--- src/rtl/tlb_refill.sv ---
// Small fully-associative TLB with dual combinational lookup ports and a single
// outstanding page-walk refill engine (IDLE -> WALK -> DONE).
module tlb_refill #(
   parameter int unsigned ENTRIES   = 8,
   parameter int unsigned PTE_WIDTH = 44
) (
   input  logic                 clk,
   input  logic                 rst,
   // fetch lookup
   input  logic [31:0]          i_fetch_va,
   input  logic                 i_fetch_vld,
   output logic [PTE_WIDTH-1:0] o_fetch_pte,
   output logic                 fetch_hit,
   // data lookup
   input  logic [31:0]          i_tlb_va,
   input  logic                 i_tlb_vld,
   output logic [PTE_WIDTH-1:0] o_tlb_pte,
   output logic                 tlb_hit,
   // walker
   output logic                 o_walk_req,
   output logic [19:0]          o_walk_vpn,
   input  logic                 i_walk_ack,
   input  logic [PTE_WIDTH-1:0] i_walk_pte,
   input  logic                 i_walk_fault,
   // control / status
   input  logic                 i_flush,
   output logic                 o_busy,
   output logic                 o_fill_done,
   output logic                 o_fault
);

   localparam int unsigned IDX_W  = (ENTRIES > 1) ? $clog2(ENTRIES) : 1;
   localparam int unsigned VPN_LO = 23;
   localparam int unsigned VPN_HI = 42;

   typedef enum logic [1:0] {StIdle, StWalk, StDone} state_e;

   state_e               state_q, state_d;
   logic [PTE_WIDTH-1:0] pte_q [ENTRIES];
   logic [ENTRIES-1:0]   valid_q;
   logic [IDX_W-1:0]     victim_q;
   logic [19:0]          walk_vpn_q;
   logic                 fault_q;

   // Page offsets never take part in translation.
   logic unused_va_bits;
   assign unused_va_bits = ^{i_tlb_va[11:0], i_fetch_va[11:0]};

   function automatic logic pte_match(input logic                 entry_vld,
                                      input logic [PTE_WIDTH-1:0] pte,
                                      input logic [19:0]          vpn);
      return entry_vld && (pte[VPN_HI:VPN_LO] == vpn) && pte[1] && pte[2];
   endfunction

   // ---------------------------------------------------------------------------
   // Lookup: descending scan so the lowest matching index wins
   // ---------------------------------------------------------------------------
   logic                 tlb_found, fetch_found;
   logic [PTE_WIDTH-1:0] tlb_sel, fetch_sel;

   always_comb begin
      tlb_found   = 1'b0;
      fetch_found = 1'b0;
      tlb_sel     = '0;
      fetch_sel   = '0;
      for (int i = int'(ENTRIES) - 1; i >= 0; i--) begin
         if (pte_match(valid_q[i], pte_q[i], i_tlb_va[31:12])) begin
            tlb_found = 1'b1;
            tlb_sel   = pte_q[i];
         end
         if (pte_match(valid_q[i], pte_q[i], i_fetch_va[31:12])) begin
            fetch_found = 1'b1;
            fetch_sel   = pte_q[i];
         end
      end
   end

   assign tlb_hit     = i_tlb_vld & tlb_found;
   assign fetch_hit   = i_fetch_vld & fetch_found;
   assign o_tlb_pte   = tlb_hit ? tlb_sel : '0;
   assign o_fetch_pte = fetch_hit ? fetch_sel : '0;

   // ---------------------------------------------------------------------------
   // Miss detection and walk response qualification
   // ---------------------------------------------------------------------------
   logic        tlb_miss, fetch_miss, start_walk;
   logic        ack_ok, pte_good, install, reject;
   logic [19:0] miss_vpn;

   always_comb begin
      tlb_miss   = i_tlb_vld & ~tlb_found;
      fetch_miss = i_fetch_vld & ~fetch_found;
      miss_vpn   = tlb_miss ? i_tlb_va[31:12] : i_fetch_va[31:12];
      start_walk = (state_q == StIdle) & (tlb_miss | fetch_miss) & ~i_flush;
      // A flush in the same cycle as the ack wins; the response is dropped.
      ack_ok     = (state_q == StWalk) & i_walk_ack & ~i_flush;
      pte_good   = ~i_walk_fault & (i_walk_pte[2:1] == 2'b11);
      install    = ack_ok & pte_good;
      reject     = ack_ok & ~pte_good;
   end

   // ---------------------------------------------------------------------------
   // Fill target: existing entry for this VPN, else lowest free, else victim
   // ---------------------------------------------------------------------------
   logic                 same_found, free_found, use_victim;
   logic [IDX_W-1:0]     same_idx, free_idx, target_idx, victim_nxt;
   logic [PTE_WIDTH-1:0] wr_pte;

   always_comb begin
      same_found = 1'b0;
      free_found = 1'b0;
      same_idx   = '0;
      free_idx   = '0;
      for (int i = int'(ENTRIES) - 1; i >= 0; i--) begin
         if (valid_q[i] && (pte_q[i][VPN_HI:VPN_LO] == walk_vpn_q)) begin
            same_found = 1'b1;
            same_idx   = IDX_W'(i);
         end
         if (!valid_q[i]) begin
            free_found = 1'b1;
            free_idx   = IDX_W'(i);
         end
      end
      use_victim = ~same_found & ~free_found;
      target_idx = same_found ? same_idx : (free_found ? free_idx : victim_q);
      victim_nxt = (victim_q == IDX_W'(ENTRIES - 1)) ? '0 : victim_q + IDX_W'(1);
      // The walker's VPN field is not trusted; the requested VPN is installed.
      wr_pte     = i_walk_pte;
      wr_pte[VPN_HI:VPN_LO] = walk_vpn_q;
   end

   // ---------------------------------------------------------------------------
   // FSM: state register, next state, outputs
   // ---------------------------------------------------------------------------
   always_ff @(posedge clk or posedge rst) begin
      if (rst) begin
         state_q <= StIdle;
      end else begin
         state_q <= state_d;
      end
   end

   always_comb begin
      state_d = state_q;
      unique case (state_q)
         StIdle: if (start_walk) state_d = StWalk;
         StWalk: if (ack_ok) state_d = pte_good ? StDone : StIdle;
         StDone: state_d = StIdle;
         default: state_d = StIdle;
      endcase
      if (i_flush) state_d = StIdle;
   end

   always_comb begin
      o_walk_req  = (state_q == StWalk);
      o_fill_done = (state_q == StDone);
      o_busy      = (state_q == StWalk) | (state_q == StDone);
      o_fault     = fault_q;
      o_walk_vpn  = walk_vpn_q;
   end

   // ---------------------------------------------------------------------------
   // Entry storage, victim pointer, walk VPN and fault pulse
   // ---------------------------------------------------------------------------
   always_ff @(posedge clk or posedge rst) begin
      if (rst) begin
         for (int i = 0; i < int'(ENTRIES); i++) begin
            pte_q[i] <= '0;
         end
         valid_q    <= '0;
         victim_q   <= '0;
         walk_vpn_q <= '0;
         fault_q    <= 1'b0;
      end else begin
         fault_q <= reject;
         if (i_flush) begin
            valid_q  <= '0;
            victim_q <= '0;
         end else if (install) begin
            pte_q[target_idx]   <= wr_pte;
            valid_q[target_idx] <= 1'b1;
            if (use_victim) victim_q <= victim_nxt;
         end
         if (start_walk) walk_vpn_q <= miss_vpn;
      end
   end

endmodule

--- config.mk ---
export PLATFORM = ihp-sg13g2
export DESIGN_NAME = tlb_refill
export DESIGN_NICKNAME = d
export VERILOG_FILES = /design/src/rtl/tlb_refill.sv
export SDC_FILE = /design/constraint.sdc
export NUM_CORES = 1
export LEC_CHECK = 0
export BUFFER_PORTS_ARGS = -buffer_cell sg13g2_buf_4
export CAP_MARGIN = 20
export CORE_ASPECT_RATIO = 0.6
export CORE_MARGIN = 24
export CORE_UTILIZATION = 30
export CTS_CLUSTER_SIZE = 6
export DETAILED_ROUTE_END_ITERATION = 16
export MAX_ROUTING_LAYER = Metal4
export SLEW_MARGIN = 20
export SYNTH_ARGS = -nofsm -noshare
export SYNTH_HDL_FRONTEND = slang
export SYNTH_SLANG_ARGS = --single-unit
--- constraint.sdc ---
create_clock -name clk -period 16.6 [get_ports clk]
set_input_delay 3.32 -clock clk [delete_from_list [all_inputs] [get_ports clk]]
set_output_delay 3.32 -clock clk [all_outputs]
set_load 0.02 [all_outputs]
# ---- Yosys cells after proc, flatten, opt, wreduce, memory -nomap -nowiden
# Index checks and enable logic that the tools add are counted.
dict set report classes {
  add_sub_neg 1
  mul 0
  div 0
  n_lt_le_gt_ge 4
  eq_ne 30
  shifts 0
  mux 85
  bitwise 23
  reduce_logical 64
}
# op n
set ops {}
lappend ops {{$mux W44} 19}
lappend ops {{$eq A20 B20 Y1} 24}
lappend ops {{$bwmux W352} 1}
lappend ops {{$demux W44 S3} 1}
lappend ops {{$mux W3} 22}
lappend ops {{$logic_and A1 B1 Y1} 58}
lappend ops {{$mux W1} 33}
lappend ops {{$mux W20} 1}
lappend ops {{$mux W8} 2}
lappend ops {{$and A1 B1 Y1} 12}
lappend ops {{$mux W2} 4}
lappend ops {{$or A8 B8 Y8} 1}
lappend ops {{$not A1 Y1} 7}
lappend ops {{$reduce_and A2 Y1} 3}
lappend ops {{$eq A2 B2 Y1 const B} 2}
lappend ops {{$ge A4 B4 Y1 const B} 1}
lappend ops {{$lt A3 B4 Y1 const B} 1}
lappend ops {{$lt A4 B1 Y1 const B} 1}
lappend ops {{$not A3 Y4} 1}
lappend ops {{$pmux W2 S2} 1}
lappend ops {{$reduce_bool A2 Y1} 2}
lappend ops {{$add A3 B1 Y3 const B} 1}
lappend ops {{$demux W1 S3} 1}
lappend ops {{$eq A3 B3 Y1 const B} 1}
lappend ops {{6 further kinds} 7}
dict set report totals {
  register_bits 386
  latch_bits 0
  ram_bits 0
  romBits 0
  input_bits 115
  out_inout_bits 114
  wordCells 220
  mem_count 0
}

# ---- Depth between registers and ports, before layout
# Gate-level depths: netlist of the first run.
dict set report logic_depth {
  ltp_word 20
  mapped_depth 15
  mapped_depth_nobuf 9
}

# ---- Worst setup path before layout of the first run
# Ideal clock, no wire load.
dict set report synth_path {
  path_type {in2out}
  start {input port i_tlb_va[22]}
  end {output port o_tlb_pte[1]}
  t_arrival_ns 4.759
  t_required_ns 13.280
  slack_ns 8.521
  cell_stages 14
  n_path_buf 6
  cell_sequence {buf_8 -> xor2_1 -> nor4_1 -> nand4_1 -> nor4_1 -> buf_2 -> nor3_2 -> buf_4 -> and3_1 -> nand2b_1 -> buf_2 -> buf_2 -> inv_1 -> buf_1}
}
dict set report synth_via {
  elab_chain_cells 14
  elab_cells_between_ends 50
  classes_between {eq/ne: 8; mux: 17; bitwise: 1; reduce/logical: 24}
}
# item line
set synth_rtl {}
lappend synth_rtl {{start: declaration} 15} ;# input logic [31:0] i_tlb_va,
lappend synth_rtl {{$eq A20 B20 Y1} 52} ;# return entry_vld && (pte[VPN_HI:VPN_LO] == vpn) && pte[1] && pte[2];
lappend synth_rtl {{$logic_and A1 B1 Y1 (3 in a row)} 52}
lappend synth_rtl {{$mux W1 (7 in a row)} 67} ;# if (pte_match(valid_q[i], pte_q[i], i_tlb_va[31:12])) begin
lappend synth_rtl {{$mux W1 (*)} 67}
lappend synth_rtl {{$and A1 B1 Y1 (*)} 78} ;# assign tlb_hit = i_tlb_vld & tlb_found;
lappend synth_rtl {{named net tlb_hit} 18} ;# output logic tlb_hit,
lappend synth_rtl {{$mux W44 (*)} 80} ;# assign o_tlb_pte = tlb_hit ? tlb_sel : '0;
lappend synth_rtl {{end: declaration} 17} ;# output logic [PTE_WIDTH-1:0] o_tlb_pte,
# The timed path passes the listed nets; every way through them passes the cells marked *.

# ---- Worst setup path after layout of the first run
dict set report layout_path {
  start {input port i_fetch_va[12]}
  end {output port o_fetch_pte[29]}
}
dict set report layout_via {
  elab_chain_cells 14
  elab_cells_between_ends 50
  classes_between {eq/ne: 8; mux: 17; bitwise: 1; reduce/logical: 24}
}
# item line
set layout_rtl {}
lappend layout_rtl {{start: declaration} 10} ;# input logic [31:0] i_fetch_va,
lappend layout_rtl {{$eq A20 B20 Y1} 52}
lappend layout_rtl {{$logic_and A1 B1 Y1 (3 in a row)} 52}
lappend layout_rtl {{$mux W1 (8 in a row)} 71} ;# if (pte_match(valid_q[i], pte_q[i], i_fetch_va[31:12])) begin
lappend layout_rtl {{$and A1 B1 Y1} 79} ;# assign fetch_hit = i_fetch_vld & fetch_found;
lappend layout_rtl {{$mux W44 (*)} 81} ;# assign o_fetch_pte = fetch_hit ? fetch_sel : '0;
lappend layout_rtl {{end: declaration} 12} ;# output logic [PTE_WIDTH-1:0] o_fetch_pte,
# Every way passes the cells marked *; elsewhere a longest branch is shown, timed or not.

==> out/results.ini, run 1 <==
[drt]
viasPerCell=7.521
antenna_left=0
drc=0
wl_per_cell_microns=52.47
vias=24280
drt_first_pass_iters=10
drtIter0Drc=2631
wl_microns=169400

[min_path]
hp-class=reg -> reg
min_to=pte_q[90]
worstHoldPathCells=1
min_from=pte_q[90]

[critical_path]
start_kind=input pin
slowest_stage=nor4_1
arrival_ns=7.57
end_kind=primary output
crit_buf_inv=7
crit_top_cell=buf_1
reg2reg_from=pte_q[250]
cp_slowest_stage_delay_ns=0.93
crit_chain=buf_4, buf_1, xor2_1, nor3_1, nand4_1, nor4_1, or2_1, nor4_2, nor2_1, buf_1, buf_1, buf_1, buf_1, and2_1, buf_4
r2r-end=o_walk_vpn[3]
crit_path_max_fanout=8
cp.required_ns=13.28
rr_worst_depth=14
critPathKind=in -> out
cp_top_family=simple AND/OR/NAND/NOR gates
rrSetupSlack_ns=12.28

[die]
fp-row-count=85
taps=0
fp.dieH_microns=372.1
die-area_sq_mm=0.2189
start_util_pct=30.28
ios=229
die_w_microns=588.2
design.core.area_sq_mm=0.1735

[sta]
finalHoldViolations=0
clock_skew_ns=0.02475
max_clock_freq_ghz=0.09181
fin_crit_ns=10.89
fin_setup_tns_ns=0
setup_viol=0
grt_setup_unrepaired=no
drv_fanout=1
max_slew_margin_pct=51.64
finalCritPeriodShare_pct=65.61
worst_pin_slew_ns=1.212
slew_violations=0

[yosys]
syn_area_per_cell_sq_um=17.34
netlist_area_sq_mm=0.05253
seq_area_frac_synth_pct=36.00
yosysWarnings=1
synth-seq-cells=386
synth.net_count=3145
syn_inst=3030
ys_types=37

[final_layout]
syn_to_final_growth_pct=5.516
antenna_cells=0
drive_gt1_share_pct=9.572
fin_nets=3329
fin_area_sq_mm=0.05543
final_cell_mix=386 x dfrbpq_1, 378 x mux2_1, 377 x buf_1
final_common_cell=dfrbpq_1

[clocking]
clkTransAtPathRegs_ns=0.02
postCtsHoldBufs=0
htreeDepth=4
cts_buffers=82
clockBufferDepth=3
cts_num_sinks=386
cts_root_buffer=buf_16
cts_resized=0
cts_tree=done
cts_setup_buffers=0
clk_latency_ns=0.34

[placement]
dpl.hpwl_microns=135200
globalplace.congestion=0.8685
placed_cell_area_sq_mm=0.05102
numPortBuffers=184

[global_route]
grt_max_degree=17
grt.total_usage_pct=13.33
grt_pass1_wl_microns=229900
overflow=0
grt_pass1_vias=24240
antenna_found_initial=0

[power]
p_sw_share_pct=20.71
p_total_mw=2.862
power_per_cell_area_mw_per_mm2=51.63
power.leakage_nw=7738
internal_power_mw=2.261
power_frac_comb_pct=9.1
p_clk_share_pct=42.7
seq_power_share_pct=48.1
ir_drop_v=0.001224
p_sw_uw=592.5

[run_status]
violations=max-fanout violations
status=complete, but fails checks

[job]
maxCapViolations=0

-- flip-flops by register name, indices dropped and copies added (netlist names) --
name,cells
valid_q,8
o_walk_vpn,20
o_fault,1
pte_q,352
state_q,2
victim_q,3
-- power groups by stage --
| stage | sequential, mW | combinational [mW] | clock [mW] |
|---|---|---|---|
| 3_3_place_gp | 1.38 | 0.243 | 0 |
| 2_1_floorplan | 1.36 | 0.224 | 0 |
| 5_1_grt | 1.38 | 0.269 | 1.25 |
| 4_1_cts | 1.37 | 0.246 | 1.21 |
| 6_report | 1.38 | 0.261 | 1.22 |
| 3_5_place_dp | 1.38 | 0.245 | 0 |
-- cells by family after synthesis --
kind of cell / Yosys count / synth area share [%]
flip-flops: 386 / 36.00
XOR/XNOR: 483 / 13.35
AO/OA/AOI/OAI: 469 / 9.233
multiplexers: 378 / 13.06
buffers and inverters: 517 / 13.75
AND/OR/NAND/NOR: 797 / 14.61
-- worst max path at each step --
stage	start	endpoint	slack (ns)	cells after the start
finish	i_fetch_va[12]	o_fetch_pte[29]	5.71	15
global route	i_fetch_va[12]	o_fetch_pte[29]	5.54	15
CTS	i_fetch_va[12]	o_fetch_pte[29]	5.96	15
detailed placement	i_fetch_va[12]	o_fetch_pte[29]	5.98	15
global placement	i_fetch_va[12]	o_fetch_pte[27]	6.01	15
floorplan	rst	o_fault	6.58	1
-- cell type report --
| class | count | area [sq um] |
|---|---|---|
| repair buffers | 561 | 5407 |
| multi-input cells | 2127 | 26390 |
| flip-flops and latches | 386 | 18910 |
| clock buffers | 97 | 4400 |
| clock inverters | 1 | 10.89 |
| fillers | 11180 | 118100 |
| inverters | 56 | 304.8 |
-- through the flow --
| step | util (%) | worst slack, ns | std cells | hold slack (ns) |
|---|---|---|---|---|
| final | 31.95 | 5.708 | 3228 | 0.2797 |
| after global routing | 31.95 | 5.542 | 3228 | 0.2849 |
| after CTS | 31.95 | 5.963 | 3228 | 0.2801 |
| after detailed placement | 29.40 | 5.980 | 3130 | 0.2742 |
| after global placement | 29.40 | 6.011 | 3130 | 0.2727 |
| after floorplan | - | 6.577 | 3030 | 0.2630 |
-- worst reg2reg max path, stage by stage, from the launching register on --
cell and delay (ns):
dfrbpq_1 0.38, xor2_1 0.15, nor4_1 0.57, nand4_1 0.26
nor4_1 0.41, buf_1 0.44, nor3_2 0.21, buf_1 0.31
buf_1 0.22, nand4_1 0.13, nand3_1 0.42, buf_1 0.30
buf_1 0.21, nor2_1 0.10, a221oi_1 0.06
-- routing by layer --
metal / global-route usage [%] / vias up / routed length (microns)
Metal1: - / 11000 / -
Metal4: 0.02081 / 0 / 8421
Metal3: 20.28 / 1498 / 96260
Metal2: 17.97 / 11790 / 64690
Metal5: - / - / 0
-- synth_stat cells (all sizes together) --
library cell	number	area share (%)
and2	46	0.79
nand2b	25	0.45
o21ai	174	3.0
or3	42	1.0
a221oi	106	2.9
a22oi	5	0.10
mux2	378	13
nand3b	45	1.1
xor2	229	6.3
or4	2	0.055
nand2	142	2.0
nor2b	89	1.5
a21oi	183	3.2
a21o	1	0.024
or2	48	0.83
dfrbpq	386	36
inv	56	0.58
xnor2	254	7.0
nor4	71	1.8
nor3	68	1.2
nor2	70	0.97
nand3	71	1.2
and4	1	0.028
and3	4	0.097
nand4	73	1.5
buf	461	13
Power figures use the tool's default switching activity.
==> inputs of run 2 (changes only) <==
--- a/config.mk
+++ b/config.mk
@@ -5,6 +5,7 @@
 export SDC_FILE = /design/constraint.sdc
 export NUM_CORES = 1
 export LEC_CHECK = 0
+export ABC_AREA = 1
 export BUFFER_PORTS_ARGS = -buffer_cell sg13g2_buf_4
 export CAP_MARGIN = 20
 export CORE_ASPECT_RATIO = 0.6
==> constraint.sdc (replaced) <==
create_clock -name clk -period 9.12 [get_ports clk]
set_input_delay 1.824 -clock clk [delete_from_list [all_inputs] [get_ports clk]]
set_output_delay 1.824 -clock clk [all_outputs]
set_load 0.02 [all_outputs]
==> run 2 against run 1 <==
Critical endpoint is now o_tlb_pte[4]. The flow still finishes with violations (max-fanout violations). Largest power group unchanged. Clock skew rose by 0.012 ns. Clock power grew 83%. Routed wire length increased by 45%. Cell count is 67% higher.
==> out/results.ini, run 2 <==
[power]
ir_drop_v=0.007852  ; +540%
power_per_cell_area_mw_per_mm2=81.40  ; +58%
power.leakage_nw=9506  ; +23%
p_total_mw=5.399  ; +89%

[yosys]
syn_inst=5166  ; +70%
syn_area_per_cell_sq_um=12.63  ; -27%
yosysWarnings=1  ; unchanged
synth_most_common_cell=nand2_1
yosysTopAreaCellShare_pct=28.99  ; -7.0 points
netlist_area_sq_mm=0.06524  ; +24%
synth-seq-cells=386  ; unchanged
synth.largest_area_cell=dfrbpq_1
synth_ff_type=dfrbpq_1
seq_area_frac_synth_pct=28.99  ; -7.0 points
synthTopCellsByCount=1262 x nand2_1, 468 x nand3_1, 444 x a21oi_1, 397 x nand2_2, 386 x dfrbpq_1
netlist_top_cells_area=dfrbpq_1 29%, nand2_1 14%, nand2_2 6.6%, nand3_1 6.5%, buf_8 6.3%
synth.net_count=5281  ; +68%
ys_types=35  ; -5.4%

[placement]
pre_cts_slack_ns=2.255  ; -3.725 ns
numPortBuffers=184  ; unchanged
dpl.hpwl_microns=192800  ; +43%
globalplace.congestion=0.8992  ; +3.5%
placed_cell_area_sq_mm=0.06190  ; +21%
dp_cells=5301  ; +69%

[drt]
viasPerCell=7.271  ; -3.3%
antenna_left=0  ; unchanged
wl_per_cell_microns=45.44  ; -13%
wl_metal4_microns=24190  ; +190%
wl_metal2_microns=88240  ; +36%
drc=0  ; unchanged
drt_first_pass_iters=15  ; +5
drtIter0Drc=5416  ; +110%
routed-wl-metal3_microns=133000  ; +38%
wl_microns=245400  ; +45%
vias=39270  ; +62%

[job]
maxCapViolations=0  ; unchanged

[run_status]
status=complete, but fails checks
violations=max-fanout violations

[die]
design.core.area_sq_mm=0.2139  ; +23%
start_util_pct=30.50  ; +0.23 points
ios=229  ; unchanged
die_w_microns=650.0  ; +11%
fp-row-count=94  ; +11%
taps=0  ; unchanged
die-area_sq_mm=0.2660  ; +22%
fp.dieH_microns=409.2  ; +10%

[global_route]
overflow=0  ; unchanged
grt_max_degree=17  ; unchanged
grt.total_usage_pct=15.75  ; +2.4 points
grt_pass1_wl_microns=333400  ; +45%
grt_pass1_vias=36710  ; +51%
antenna_found_initial=0  ; unchanged

[final_layout]
final_common_cell=nand2_1
drive_gt1_share_pct=14.91  ; +5.3 points
final_cells=5401  ; +67%
largest_reg_flops=352  ; unchanged
syn_to_final_growth_pct=1.663
fin_area_sq_mm=0.06633  ; +20%
final_util_pct=31.01  ; -0.93 points
fin_nets=5500  ; +65%
final_cell_mix=1262 x nand2_1, 541 x buf_1, 468 x nand3_1
regMostFlops=pte_q

[sta]
setup_viol=0  ; unchanged
max_clock_freq_ghz=0.1408
finalHoldViolations=0  ; unchanged
fin_setup_tns_ns=0  ; unchanged
finalCritPeriodShare_pct=77.88
max_slew_margin_pct=63.19  ; +12 points
holdWs_ns=0.2784  ; -0.001306 ns
worst_slack_ns=2.017  ; -3.691 ns
fin_crit_ns=7.103
grt_setup_unrepaired=no
clock_skew_ns=0.03652  ; +0.01177 ns
drv_fanout=1  ; unchanged
slew_violations=0  ; unchanged
worst_pin_slew_ns=0.9229  ; -0.2896 ns

[critical_path]
r2r-end=pte_q[60]
reg2reg_from=o_walk_vpn[4]
critPathKind=in -> out
end_kind=primary output
rr_worst_depth=22  ; +8
rrSetupSlack_ns=4.39  ; -7.89 ns
arrival_ns=5.28  ; -2.29 ns
crit_path_max_fanout=8  ; unchanged
cp.required_ns=7.30  ; -5.98 ns
start_kind=input pin
slowest_stage=buf_1
cp_slowest_stage_delay_ns=0.36  ; -0.57 ns
crit_top_cell=buf_1
crit_chain=buf_4, buf_1, inv_2, a22oi_1, nand4_1, nor2_1, nand2_1, nor2_1, inv_2, nand2_1, nor2_1, a21oi_1, buf_1, buf_1, buf_1, o21ai_1, a21oi_1, buf_4

[clocking]
cts_root_buffer=buf_16
clkTransAtPathRegs_ns=0.02  ; about the same
cts_setup_buffers=0  ; unchanged
cts_tree=done
cts_resized=0  ; unchanged
postCtsHoldBufs=0  ; unchanged
clk_latency_ns=0.37  ; +0.03 ns
cts_buffers=82  ; unchanged
cts_num_sinks=386  ; unchanged
clockBufferDepth=3  ; unchanged
htreeDepth=4  ; unchanged

[min_path]
hp-class=reg -> reg
worstHoldPathCells=1  ; unchanged
min_to=pte_q[89]
min_from=pte_q[89]

## run 2: cell types whose count changed in the layout (fill, tap and decap cells not counted), moves of 164 or more
| cell | previous run | this run |
|---|---|---|
| mux2_1 | 378 | 0 |
| nand2_1 | 140 | 1262 |
| nand2_2 | 2 | 397 |
| inv_1 | 56 | 260 |
| nand3_1 | 71 | 468 |
| buf_1 | 377 | 541 |
| a21oi_1 | 182 | 444 |
| nor2_1 | 70 | 374 |
## run 2: worst max path at each step
stage	startpoint	to	slack, ns	cells after the start
floorplan	rst	o_fault	0.59	1
global placement	i_tlb_va[29]	o_tlb_pte[4]	2.29	18
detailed placement	i_tlb_va[29]	o_tlb_pte[9]	2.26	18
CTS	i_tlb_va[29]	o_tlb_pte[9]	2.25	18
global route	i_tlb_va[29]	o_tlb_pte[9]	1.98	18
finish	i_tlb_va[29]	o_tlb_pte[4]	2.02	18
## run 2: kinds of logic (layout without fill, tap and decap cells)
group | Yosys count | after routing | synth area share, %
buffers and inverters | 952 | 1185 | 18.82
other | 0 | 2 | 0
XOR/XNOR | 174 | 174 | 3.872
AND/OR/NAND/NOR | 2824 | 2824 | 36.26
flip-flops | 386 | 386 | 28.99
AO/OA/AOI/OAI | 830 | 830 | 12.05
## run 2: layer usage
metal   part of all wire, %  GRT usage [%]  up-vias
Metal1                    -              -    17320
Metal2                   36          22.12    18400
Metal3                   54          22.93     3555
Metal4                  9.9         0.3826        0
Metal5                    0              -        -
## run 2: worst max-delay path, delay by kind of cell
family | cells | cell delay [ns]
buffers and inverters | 8 | 1.93
AOI/OAI and AO/OA | 4 | 0.66
and+or+nand+nor | 6 | 0.84
## run 2: power by group
group / switching [mW] / internal, mW
Combinational: 0.496 / 0.203
Clock: 0.683 / 1.54
Sequential: 0.109 / 2.36
## run 2: final cells by class
class / instances / area [sq um]
antenna: 2 / 10.89
clock buffer: 97 / 4400
clock inverter: 1 / 10.89
fill: 14590 / 147500
inverter: 362 / 2346
multi-input combinational: 3828 / 34050
sequential: 386 / 18910
timing repair buffer: 725 / 6597
